===== src/rtl/aes_block_uart_sender.sv =====
`default_nettype none
// ============================================================================
// Module      : aes_block_uart_sender
// Description : Serialises one AES result block into a byte stream for
//               uart_tx. Accepts a block on a valid/ready handshake, emits
//               one tx_start pulse per byte, waits for tx_done_tick between
//               bytes and marks the end of the block with a done tick.
// Revision    : 1.0 - initial release
// ============================================================================
module aes_block_uart_sender #(
  parameter int BLOCK_BYTES     = 16,
  parameter int DATA_BIT_LENGTH = 8,
  parameter bit MSB_FIRST       = 1'b1,
  parameter int GAP_CYCLES      = 2
) (
  input  logic                                   clk,
  input  logic                                   rst,
  input  logic [DATA_BIT_LENGTH*BLOCK_BYTES-1:0] block_i,
  input  logic                                   block_valid_i,
  output logic                                   block_ready_o,
  output logic [DATA_BIT_LENGTH-1:0]             byte_o,
  output logic                                   tx_start_o,
  input  logic                                   tx_done_tick_i,
  output logic                                   busy_o,
  output logic                                   done_tick_o
);

  localparam int BLOCK_W = DATA_BIT_LENGTH * BLOCK_BYTES;
  localparam int CNT_W   = (BLOCK_BYTES > 1) ? $clog2(BLOCK_BYTES) : 1;
  localparam int GAP_W   = (GAP_CYCLES > 1) ? $clog2(GAP_CYCLES) : 1;

  localparam logic [CNT_W-1:0] LAST_CNT = CNT_W'(BLOCK_BYTES - 1);
  localparam logic [GAP_W-1:0] GAP_LAST = GAP_W'((GAP_CYCLES > 0) ? GAP_CYCLES - 1 : 0);

  localparam logic [1:0] S_IDLE  = 2'd0;
  localparam logic [1:0] S_START = 2'd1;
  localparam logic [1:0] S_WAIT  = 2'd2;
  localparam logic [1:0] S_GAP   = 2'd3;

  logic [1:0]                 state_q, state_d;
  logic [BLOCK_W-1:0]         shift_q, shift_d;
  logic [CNT_W-1:0]           cnt_q, cnt_d;
  logic [GAP_W-1:0]           gap_q, gap_d;
  logic [DATA_BIT_LENGTH-1:0] byte_q, byte_d;
  logic                       tx_start_q, tx_start_d;
  logic                       done_q, done_d;

  // Shift register advanced by one byte, and the byte at its transmit end
  logic [BLOCK_W-1:0]         shift_adv;
  logic [DATA_BIT_LENGTH-1:0] head_byte;

  // The transmit end of the shift register depends on byte order
  if (MSB_FIRST) begin : g_msb_first
    assign shift_adv = shift_q << DATA_BIT_LENGTH;
    assign head_byte = shift_d[BLOCK_W-1 -: DATA_BIT_LENGTH];
  end else begin : g_lsb_first
    assign shift_adv = shift_q >> DATA_BIT_LENGTH;
    assign head_byte = shift_d[DATA_BIT_LENGTH-1:0];
  end

  // Ready/busy are pure state decodes so a block can be accepted in the
  // same cycle the previous block's done tick is visible
  assign block_ready_o = (state_q == S_IDLE);
  assign busy_o        = (state_q != S_IDLE);
  assign byte_o        = byte_q;
  assign tx_start_o    = tx_start_q;
  assign done_tick_o   = done_q;

  // Next-state logic: sequence the bytes of a block and pace them on tx_done
  always_comb begin
    state_d    = state_q;
    shift_d    = shift_q;
    cnt_d      = cnt_q;
    gap_d      = gap_q;
    byte_d     = byte_q;
    tx_start_d = 1'b0;
    done_d     = 1'b0;

    case (state_q)
      S_IDLE: begin
        if (block_valid_i) begin
          shift_d = block_i;
          cnt_d   = '0;
          gap_d   = '0;
          state_d = S_START;
        end
      end
      S_START: begin
        state_d = S_WAIT;
      end
      S_WAIT: begin
        if (tx_done_tick_i) begin
          if (cnt_q == LAST_CNT) begin
            done_d  = 1'b1;
            state_d = S_IDLE;
          end else begin
            shift_d = shift_adv;
            cnt_d   = cnt_q + CNT_W'(1);
            gap_d   = '0;
            state_d = (GAP_CYCLES == 0) ? S_START : S_GAP;
          end
        end
      end
      S_GAP: begin
        if (gap_q == GAP_LAST) begin
          gap_d   = '0;
          state_d = S_START;
        end else begin
          gap_d = gap_q + GAP_W'(1);
        end
      end
      default: begin
        state_d = S_IDLE;
      end
    endcase

    // The start pulse and its byte are registered on entry to S_START, so
    // tx_start_o is high exactly for the single S_START cycle and byte_o is
    // already valid in that cycle and held until the next start.
    if (state_d == S_START) begin
      tx_start_d = 1'b1;
      byte_d     = head_byte;
    end
  end

  // State and output registers with asynchronous reset
  always_ff @(posedge clk or posedge rst) begin
    if (rst) begin
      state_q    <= S_IDLE;
      shift_q    <= '0;
      cnt_q      <= '0;
      gap_q      <= '0;
      byte_q     <= '0;
      tx_start_q <= 1'b0;
      done_q     <= 1'b0;
    end else begin
      state_q    <= state_d;
      shift_q    <= shift_d;
      cnt_q      <= cnt_d;
      gap_q      <= gap_d;
      byte_q     <= byte_d;
      tx_start_q <= tx_start_d;
      done_q     <= done_d;
    end
  end

endmodule
`default_nettype wire


===== config.mk =====
export PLATFORM = asap7
export DESIGN_NAME = aes_block_uart_sender
export DESIGN_NICKNAME = d
export VERILOG_FILES = /design/src/rtl/aes_block_uart_sender.sv
export SDC_FILE = /design/constraint.sdc
export NUM_CORES = 1
export LEC_CHECK = 0
export ABC_AREA = 1
export ABC_CLOCK_PERIOD_IN_PS = 406
export BUFFER_PORTS_ARGS = -buffer_cell BUFx2_ASAP7_75t_R
export CELL_PAD_IN_SITES_DETAIL_PLACEMENT = 0
export CELL_PAD_IN_SITES_GLOBAL_PLACEMENT = 1
export CORE_ASPECT_RATIO = 0.6
export CORE_MARGIN = 1
export CORE_UTILIZATION = 41
export CORNER = BC
export DETAILED_ROUTE_END_ITERATION = 8
export PLACE_DENSITY = 0.74
export REMOVE_ABC_BUFFERS = 1
export SYNTH_ARGS = -nofsm -noshare
export SYNTH_HDL_FRONTEND = slang
export SYNTH_SLANG_ARGS = --single-unit
export TNS_END_PERCENT = 30

===== constraint.sdc =====
# times in ps, capacitances in fF
create_clock -name clk -period 406 [get_ports clk]
set_input_delay 60.9 -clock clk [delete_from_list [all_inputs] [get_ports clk]]
set_output_delay 60.9 -clock clk [all_outputs]
set_load 0.5 [all_outputs]

==> results of run 1 <==
==> kinds of logic (layout without fill, tap and decap cells) <==
logic type,after synthesis,after routing,share of synthesized area
AOI/OAI and AO/OA,267,267,0.332
buffers and inverters,184,334,0.0945
DFF,145,145,0.530
other,1,145,0.000422
and+or+nand+nor,45,45,0.0430
==> per-layer routing <==
layer,vias to the layer above,part of all wire
M1,2559,-
M2,3897,0.42
M3,395,0.43
M4,95,0.11
M5,0,0.046
M6,0,0
M7,-,0
==> critical path: stages (launching register included) <==
cell and delay [ps]:
DFFASRHQNx1 56, INVx3 14, NOR2x2 15, NAND2x2 21
NOR2x2 57, BUFx6f 40, AOI22x1 20, OAI21x1 11
==> cell usage in the layout, fill, tap and decap left out, types with 5 or more instances in the layout <==
cell type	count
AO22x1	8
AOI22x1	112
BUFx10	16
BUFx12	7
BUFx2	144
BUFx3	7
BUFx6f	7
DFFASRHQNx1	145
INVx1	141
INVx3	7
NAND2x1	14
NAND2x2	5
NOR2x1	17
OAI21x1	140
TIEHIx1	145
==> through the flow <==
step           setup slack [ps]  power (W)  hold WS (ps)  TNS, ps
5_1_grt                     132    0.00288          7.33        0
3_3_place_gp                152    0.00219          37.8        0
3_5_place_dp                149    0.00220          38.0        0
2_1_floorplan              -259    0.00232          36.9   -24188
4_1_cts                     144    0.00278          8.28        0
6_report                    140    0.00277          10.6        0
==> area by class of cell <==
| class | count | area share |
|---|---|---|
| clock buffers | 27 | 0.0426 |
| well taps | 90 | 0.0206 |
| flip-flops and latches | 145 | 0.432 |
| tie cells | 145 | 0.0498 |
| multi-input cells | 312 | 0.307 |
| inverters | 145 | 0.0506 |
| repair buffers | 157 | 0.0947 |
| clock inverters | 5 | 0.00298 |
==> final timing paths <==
check	start	to	slack, ps	cells past startpoint
max	state_q[0]	shift_q[55]	140	7
min	block_i[9]	shift_q[9]	11	3
max reg2reg	state_q[0]	shift_q[55]	140	7
min reg2reg	shift_q[110]	shift_q[110]	38	1
max in group asynchronous	rst	shift_q[45]	256	3
min in group asynchronous	rst	shift_q[111]	20	2
==> power groups by stage <==
stage / Clock (W) / Sequential [W] / Combinational, W
detailed placement: 0 / 0.00109 / 0.00110
CTS: 0.000600 / 0.00108 / 0.00110
finish: 0.000592 / 0.00108 / 0.00110
global route: 0.000617 / 0.00110 / 0.00116
global placement: 0 / 0.00109 / 0.00109
floorplan: 0 / 0.00108 / 0.00124
==> state kept, by name, indices dropped and copies added (netlist names) <==
register / count
gap_q: 1
done_tick_o: 1
byte_o: 8
cnt_q: 4
state_q: 2
shift_q: 128
tx_start_o: 1
==> summary.txt, run 1 <==
Status
  – Status: completed

Worst setup path
  – WS Path Type: register to register
  – WP data arrival: 319 ps
  – WP data required: around 460 ps
  – CP endpoint kind: register
  – Startpoint Class: register
  – Worst-path fanout max: 33

Final layout
  – Final Core Density: 0.512
  – Final instance area: ~130 um^2
  – Area delta synth->final: 22.7%
  – # nets final: around 1.1k
  – Fill cell count: around 1.3k
  – Post-route insts no fill: 1,026
  – Multi-input gate area: 39.0 um^2
  – # diodes: 0
  – Share of layout cells above drive strength 1: 0.222
  – Seq. cell area: 55.0 um^2

Timing
  – Hold Vio Cnt, Final: 0
  – Unrepaired setup endpoints after global routing: false
  – Worst-Margin Slew: 231 ps
  – Fin crit share: 0.655
  – Clock Skew: 3.61 ps
  – Final min period: 266 ps
  – Worst slew margin: 0.280
  – Slew Viols, Final: 0
  – Final Setup Violations: 0
  – Achievable Freq: 3.76 GHz

Global routing
  – M2 Usage GRT: 0.206
  – Grt ovf: 0
  – Tot GR Track Use: 0.0801
  – Vias in the first global route: 6,357
  – Gr busiest metal: M2
  – Pin count of the biggest net entering global routing: 83
  – First-pass GRT wire length: 3280 um
  – M4 Use GR: 0.0347
  – M3 Track Usage GR: 0.131

Power and ir drop
  – Combinational power share: 0.396
  – P_sw: approximately 0.0011 W
  – Sw Ratio: 0.402
  – Pleak: 56.9 nW
  – Clk pwr share: 0.214
  – Share of power burned in registers: 0.390
  – Cell area power density: 21,700 mW/mm^2
  – Peak VDD IR: 6.51 mV
  – Internal power: roughly 0.0017 W

Route
  – Avg WL per Cell: 1.99 um
  – DRT M2 WL: 850 um
  – Vias: 6,946
  – 1st-iter DRT viols: 116
  – Routed Antenna Nets: 0
  – WL M4: 222 um
  – TritonRoute pass-1 iters: 3
  – Residual DRC: 0
  – DR vias/cell: 6.77
  – Routed wl M3: about 870 um
  – Total Wirelength: 2040 um

Placement
  – Cell Area, Placed: 121 um^2
  – Detailed placer's ending HPWL: 1460 um
  – GP Congestion: 0.533
  – Post-Place Cells: 994
  – Port bufs: 143

Clocking
  – Clock-pin slew on the worst setup and hold paths: between 10 and 15 ps
  – CTS Buffer Depth: 2
  – Post-CTS Resized: 0
  – Root Driver: BUFx4
  – TritonCTS clock tree: built
  – Clock sink total: roughly 150
  – Hold_buf cts: 0
  – H-Tree Depth: 4
  – Clock Latency Late Sink: roughly 63 ps
  – Post-CTS Setup Repair Bufs: 0
  – Total CTS buffers: 17

Logic synthesis
  – Ys flop type: DFFASRHQNx1
  – Area share of the largest cell type after synthesis: 0.530
  – FF+latch count, synth: 145
  – Leading area contributor after synthesis: DFFASRHQNx1
  – Synth top area cells: DFFASRHQNx1 (53%), AOI22x1 (16%), OAI21x1 (16%)
  – Sequential-to-total area share from yosys stat: 0.530
  – Mapped Area: 104 um^2
  – Async SR Flop Fraction: 1.00
  – Netlist cell types: 21
  – List of most frequent post-synthesis cells: DFFASRHQNx1 (145), INVx1 (142), OAI21x1 (140)
  – Top-count cell post-synth: DFFASRHQNx1
  – Synthesized instance count: 642
  – Avg Inst Size Synth: 0.162 um^2
  – YS warnings: 1

Floorplan
  – Die Wd: 22.5 um
  – Row Count: 45
  – Ports: 144
  – Die Y: 14.3 um
  – Initial core utilization: 0.417
  – Die area: 323 um^2
  – Core area: 249 um^2

Job
  – # Max-Cap Violations: 0

Hold path
  – Hold Path Class: primary input to register
Note: power is estimated with default switching activity, not from simulation.
==> run 2: changes to the inputs <==
--- a/config.mk
+++ b/config.mk
@@ -5,8 +5,8 @@
 export SDC_FILE = /design/constraint.sdc
 export NUM_CORES = 1
 export LEC_CHECK = 0
-export ABC_AREA = 1
-export ABC_CLOCK_PERIOD_IN_PS = 406
+export ABC_AREA = 0
+export ABC_CLOCK_PERIOD_IN_PS = 240
 export BUFFER_PORTS_ARGS = -buffer_cell BUFx2_ASAP7_75t_R
 export CELL_PAD_IN_SITES_DETAIL_PLACEMENT = 0
 export CELL_PAD_IN_SITES_GLOBAL_PLACEMENT = 1
@@ -15,7 +15,7 @@
 export CORE_UTILIZATION = 41
 export CORNER = BC
 export DETAILED_ROUTE_END_ITERATION = 8
-export PLACE_DENSITY = 0.74
+export PLACE_DENSITY = 0.78
 export REMOVE_ABC_BUFFERS = 1
 export SYNTH_ARGS = -nofsm -noshare
 export SYNTH_HDL_FRONTEND = slang
==> constraint.sdc (replaced) <==
# times in ps, capacitances in fF
create_clock -name clk -period 240 [get_ports clk]
set_input_delay 36 -clock clk [delete_from_list [all_inputs] [get_ports clk]]
set_output_delay 36 -clock clk [all_outputs]
set_load 0.5 [all_outputs]
==> summary.txt, run 2 <==
Clocking
  – Clock sink total: 145 (unchanged)
  – CTS Buffer Depth: 2 (unchanged)
  – Clock-pin slew on the worst setup and hold paths: 13 ps (about the same)
  – Clock Latency Late Sink: 62 ps (about the same)
  – Root Driver: BUFx4
  – TritonCTS clock tree: built
  – H-Tree Depth: 4 (unchanged)
  – Total CTS buffers: 17 (unchanged)

Worst setup path
  – WP data arrival: 288 ps (-30 ps)
  – Startpoint Class: register
  – WP data required: 295 ps (-163 ps)
  – Cell Chain, Critical Path: BUFx3 > AND4x2 > NOR2x2 > BUFx24 > AO32x1
  – Reg2reg path depth: 5 (-2)
  – Critical Path Max Stage Delay: 49 ps (-8 ps)
  – Reg2reg setup slack: 7 ps (-133 ps)
  – Crit path launch: state_q[0]
  – Setup crit end: shift_q[2]
  – Worst-path fanout max: 67 (+100%)
  – CP endpoint kind: register
  – WS Path Type: register to register
  – Reg2reg end: shift_q[2]
  – Reg-to-reg critical path startpoint: state_q[0]
  – Crit-path slowest cell: DFFASRHQNx1

Final layout
  – Final instance area: 130 um^2 (+2.0%)
  – Share of layout cells above drive strength 1: 0.372 (+0.150)
  – # diodes: 0 (unchanged)
  – Post-route insts no fill: 1,128 (+9.9%)
  – Most frequent cells in the layout: BUFx2 (259), DFFASRHQNx1 (145), TIEHIx1 (145)
  – Fill cell count: 1,232 (-6.9%)
  – Number of flip-flops in the largest register: 128 (unchanged)
  – Top reg by flops: shift_q
  – Final Core Density: 0.545 (+0.0335)
  – # nets final: 1,161 (+10%)
  – Multi-input gate area: 32.8 um^2 (-16%)
  – Seq. cell area: 55.0 um^2 (unchanged)
  – Most common cell after layout, fill and taps aside: BUFx2
  – Area delta synth->final: 30.5%

Route
  – Residual DRC: 0 (unchanged)
  – Avg WL per Cell: 1.98 um (-0.35%)
  – DR vias/cell: 7.03 (+3.9%)
  – TritonRoute pass-1 iters: 4 (+1)
  – 1st-iter DRT viols: 284 (+140%)
  – Routed Antenna Nets: 0 (unchanged)
  – Vias: 7,931 (+14%)
  – Total Wirelength: 2240 um (+9.6%)

Power and ir drop
  – Combinational power share: 0.397 (about the same)
  – Internal power: 0.00287 W (+73%)
  – Sw Ratio: 0.314 (-0.0883)
  – Cell area power density: 32,200 mW/mm^2 (+48%)
  – Pleak: 58.6 nW (+3.0%)
  – Clk pwr share: 0.224 (+0.010)
  – Peak VDD IR: 8.97 mV (+38%)
  – Share of power burned in registers: 0.379 (-0.011)
  – P_sw: 0.00131 W (+18%)

Floorplan
  – Initial core utilization: 0.418 (+0.000730)
  – Row Count: 44 (-2.2%)
  – Ports: 144 (unchanged)
  – Die Y: 14.1 um (-1.8%)
  – Die area: 311 um^2 (-3.6%)
  – Core area: 238 um^2 (-4.3%)
  – Die Wd: 22.1 um (-1.9%)

Logic synthesis
  – Area share of the largest cell type after synthesis: 0.553 (+0.0228)
  – Avg Inst Size Synth: 0.154 um^2 (-4.9%)
  – YS warnings: 1 (unchanged)
  – Leading area contributor after synthesis: DFFASRHQNx1
  – Sequential-to-total area share from yosys stat: 0.553 (+0.0228)
  – FF+latch count, synth: 145 (unchanged)
  – Synth top area cells: DFFASRHQNx1 (55%), AO32x1 (15%), INVx1 (6.2%)
  – Netlist cell types: 28 (+33%)
  – List of most frequent post-synthesis cells: DFFASRHQNx1 (145), INVx1 (141), AO32x1 (128)
  – Synthesized instance count: 647 (+0.78%)
  – Mapped Area: 99.5 um^2 (-4.1%)
  – Ys flop type: DFFASRHQNx1
  – Top-count cell post-synth: DFFASRHQNx1
  – Async SR Flop Fraction: 1.00 (unchanged)

Timing
  – Final WS setup: 6.99 ps (-133 ps)
  – Slew Viols, Final: 0 (unchanged)
  – Worst-Margin Slew: 131 ps (-99.2 ps)
  – Fin crit share: 0.971 (+0.316)
  – Final min period: 233 ps (-33.0 ps)
  – Hold slack: 2.57 ps (-7.99 ps)
  – Final Setup Violations: 0 (unchanged)
  – Worst slew margin: 0.589 (+0.310)
  – Unrepaired setup endpoints after global routing: false
  – Achievable Freq: 4.29 GHz (+14%)
  – Clock Skew: 3.94 ps (+0.321 ps)
  – Hold Vio Cnt, Final: 0 (unchanged)

Placement
  – GP Congestion: 0.529 (-0.60%)
  – Port bufs: 143 (unchanged)
  – Post-Place Cells: 980 (-1.4%)
  – Cell Area, Placed: 116 um^2 (-4.7%)
  – Detailed placer's ending HPWL: 1430 um (-2.0%)
  – Placement Setup Slack: 26.9 ps (-122 ps)

Status
  – Status: completed

Hold path
  – Hold Path Class: primary input to register

Global routing
  – First-pass GRT wire length: 3490 um (+6.3%)
  – Tot GR Track Use: 0.0874 (+0.00732)
  – Grt ovf: 0 (unchanged)
  – Pin count of the biggest net entering global routing: 68 (-18%)
  – Vias in the first global route: 7,234 (+14%)

Job
  – # Max-Cap Violations: 0 (unchanged)
run 2: worst max-delay path: cells and delay by family (launching register included):
| kind | cells | cell delay (ps) |
|---|---|---|
| buffers and inverters | 2 | 46 |
| AO/OA/AOI/OAI | 1 | 40 |
| AND/OR/NAND/NOR | 2 | 60 |
| flip-flops | 1 | 49 |
run 2: power groups by stage:
stage               Sequential, W  Combinational [W]  Clock, W
floorplan                 0.00160            0.00132         0
global placement          0.00160            0.00157         0
detailed placement        0.00161            0.00158         0
CTS                       0.00159            0.00164  0.000948
global route              0.00160            0.00175  0.000978
finish                    0.00159            0.00166  0.000935
run 2: repair_timing:
action | CTS | global route
setup buffers | 1 | 4
endpoints found under the setup margin | 1 | 1
gates resized for setup | 3 | 0
endpoints found under the hold margin | 116 | 23
hold buffers | 90 | 22
gates cloned | 1 | 0
run 2: logic make-up after synthesis:
family / synth area share
compound gates: 0.284
buf+inv: 0.118
flops: 0.553
simple gates: 0.0452
other cells: 0.000440
run 2: stage by stage:
stage / setup TNS, ps / total power, W
6_report: 0 / 0.00418
5_1_grt: 0 / 0.00433
4_1_cts: 0 / 0.00417
3_5_place_dp: 0 / 0.00319
3_3_place_gp: 0 / 0.00318
2_1_floorplan: -52267 / 0.00292
run 2: layout make-up:
cell class                      count  share of cell area
Sequential cell                   145               0.424
Clock buffer                       28              0.0399
Multi-Input combinational cell    299               0.253
Timing Repair inverter              1            0.000449
Timing Repair Buffer              278               0.165
Inverter                          142              0.0484
Clock inverter                      2             0.00112
Tie cell                          145              0.0489
Tap cell                           88              0.0198
run 2: routing by layer:
metal,track usage,vias to the layer above,wire [um]
M1,-,2917,-
M3,0.155,528,996
M6,0,0,0
M4,0.0327,89,254
M7,0,-,0
M2,0.220,4397,907
M5,0.0253,0,78
run 2: worst min-delay path by stage:
stage                        start           end  depth (start not counted)
floorplan           tx_done_tick_i   done_tick_o                          1
global placement        shift_q[4]    shift_q[4]                          2
detailed placement      shift_q[5]    shift_q[5]                          2
CTS                    block_i[76]   shift_q[76]                          3
global route          block_i[117]  shift_q[117]                          3
finish                 block_i[65]   shift_q[65]                          3
==> run 3: changes to the inputs <==
--- a/config.mk
+++ b/config.mk
@@ -10,7 +10,6 @@
 export BUFFER_PORTS_ARGS = -buffer_cell BUFx2_ASAP7_75t_R
 export CELL_PAD_IN_SITES_DETAIL_PLACEMENT = 0
 export CELL_PAD_IN_SITES_GLOBAL_PLACEMENT = 1
-export CORE_ASPECT_RATIO = 0.6
 export CORE_MARGIN = 1
 export CORE_UTILIZATION = 41
 export CORNER = BC
==> summary.txt, run 3 (synthesized netlist as in run 2, its figures left out) <==
Final layout
  – Post-route insts no fill: 1,129 (+0.089%)
  – Share of layout cells above drive strength 1: 0.357 (-0.0155)
  – Area delta synth->final: 29.4%
  – Fill cell count: 1,289 (+4.6%)
  – Top reg by flops: shift_q
  – Most common cell after layout, fill and taps aside: BUFx2
  – Final Core Density: 0.540 (-0.00569)
  – Most frequent cells in the layout: BUFx2 (229), DFFASRHQNx1 (145), TIEHIx1 (145)
  – # nets final: 1,135 (-2.2%)
  – Number of flip-flops in the largest register: 128 (unchanged)
  – # diodes: 0 (unchanged)

Floorplan
  – Die area: 309 um^2 (-0.66%)
  – Die Wd: 17.6 um (-21%)
  – Ports: 144 (unchanged)
  – Die Y: 17.6 um (+25%)
  – Row Count: 57 (+30%)
  – Core area: 239 um^2 (+0.21%)
  – Initial core utilization: 0.417 (-0.000893)

Global routing
  – Tot GR Track Use: 0.0853 (-0.00211)
  – Vias in the first global route: 7,158 (-1.1%)
  – Grt ovf: 0 (unchanged)
  – First-pass GRT wire length: 3440 um (-1.5%)
  – Pin count of the biggest net entering global routing: 93 (+37%)

Timing
  – Clock Skew: 4.10 ps (+0.162 ps)
  – Fin crit share: 0.954 (-0.0167)
  – Slew Viols, Final: 0 (unchanged)
  – Final WS setup: 11.0 ps (+4.01 ps)
  – Achievable Freq: 4.37 GHz (+1.8%)
  – Worst slew margin: 0.628 (+0.0388)
  – Hold Vio Cnt, Final: 0 (unchanged)
  – Final Setup Violations: 0 (unchanged)
  – Worst-Margin Slew: 119 ps (-12.4 ps)
  – Final min period: 229 ps (-4.01 ps)
  – Unrepaired setup endpoints after global routing: false
  – Setup TNS Final: 0 ps (unchanged)

Worst setup path
  – Crit-path slowest cell: DFFASRHQNx1
  – Worst-path fanout max: 36 (-46%)
  – CP endpoint kind: output pin
  – Cell Chain, Critical Path: BUFx3 > NAND2x2 > INVx3 > BUFx16f > BUFx6f
  – WP data required: 204 ps (-91 ps)
  – Reg2reg setup slack: 12 ps (+5 ps)
  – Critical Path Max Stage Delay: 42 ps (-7 ps)
  – Startpoint Class: register
  – WP data arrival: 193 ps (-95 ps)
  – WS Path Type: register to output pin

Hold path
  – Hold Path Class: primary input to register

Route
  – Residual DRC: 0 (unchanged)
  – TritonRoute pass-1 iters: 4 (unchanged)
  – Total Wirelength: 2190 um (-2.2%)
  – 1st-iter DRT viols: 308 (+8.5%)
  – Routed Antenna Nets: 0 (unchanged)
  – Avg WL per Cell: 1.94 um (-2.3%)
  – DR vias/cell: 6.90 (-1.9%)
  – Vias: 7,789 (-1.8%)

Power and ir drop
  – Cell area power density: 32,100 mW/mm^2 (-0.47%)
  – Peak VDD IR: 8.28 mV (-7.6%)
  – Pleak: 57.5 nW (-2.0%)
  – Final Power: 0.00413 W (-1.3%)

Clocking
  – TritonCTS clock tree: built
  – Clock sink total: 145 (unchanged)
  – Total CTS buffers: 17 (unchanged)
  – Root Driver: BUFx4
  – Clock-pin slew on the worst setup and hold paths: 12 ps (about the same)
  – Clock Latency Late Sink: 61 ps (about the same)
  – CTS Buffer Depth: 2 (unchanged)
  – H-Tree Depth: 4 (unchanged)

Placement
  – Detailed placer's ending HPWL: 1400 um (-2.0%)
  – GP Congestion: 0.523 (-1.2%)
  – Post-Place Cells: 1,010 (+3.1%)
  – Port bufs: 143 (unchanged)
  – Placement Setup Slack: 28.8 ps (+1.95 ps)

Job
  – # Max-Cap Violations: 0 (unchanged)

Status
  – Status: completed
run 3: per-stage QoR:
| stage | area [um^2] | hold WS (ps) |
|---|---|---|
| final | 129 | 2.17 |
| after global routing | 129 | 0.0132 |
| after CTS | 127 | 0.00236 |
| after detailed placement | 117 | 45.8 |
| after global placement | 117 | 45.4 |
| after floorplan | 100 | 40.1 |
run 3: final timing paths:
kind	startpoint	to	cells past startpoint
worst max-delay path	state_q[1]	block_ready_o	5
worst min-delay path	block_i[93]	shift_q[93]	3
worst max register to register	cnt_q[0]	shift_q[78]	5
worst min register to register	shift_q[4]	shift_q[4]	2
max in group asynchronous	rst	shift_q[72]	4
min in group asynchronous	rst	shift_q[60]	3
run 3: area by class of cell:
class                           instances  area [um^2]  share of cell area
Sequential cell                       145         55.0               0.427
Tie cell                              145         6.34              0.0493
Tap cell                              114         3.32              0.0258
Timing Repair Buffer                  253         20.1               0.156
Inverter                              142         6.27              0.0487
Clock inverter                          8        0.627             0.00487
Multi-Input combinational cell        299         32.8               0.255
Clock buffer                           23         4.33              0.0336
run 3: metal layers:
layer / GRT usage / routed length, um
M2: 0.207 / 806
M3: 0.160 / 1040
M4: 0.0241 / 246
M5: 0.0305 / 89
M6: 0 / 0
M7: 0 / 0
run 3: repair_timing:
action | CTS | global route
setup buffers | 1 | 1
endpoints found under the setup margin | 1 | 1
endpoints found under the hold margin | 79 | 14
gates resized for setup | 6 | 1
hold buffers | 71 | 14
cloned | 0 | 1
run 3: worst max-delay path, delay by kind of cell, from the launching register on:
family        cells  cell delay (ps)
buf+inv           4               66
flops             1               42
simple gates      1               12
run 3: report_power, final:
| group | switching (W) | internal (W) | leakage, nW | total [W] |
|---|---|---|---|---|
| sequential | 0.000146 | 0.00144 | 16.2 | 0.00158 |
| combinational | 0.000826 | 0.000842 | 36.8 | 0.00167 |
| clock | 0.000363 | 0.000513 | 4.50 | 0.000876 |
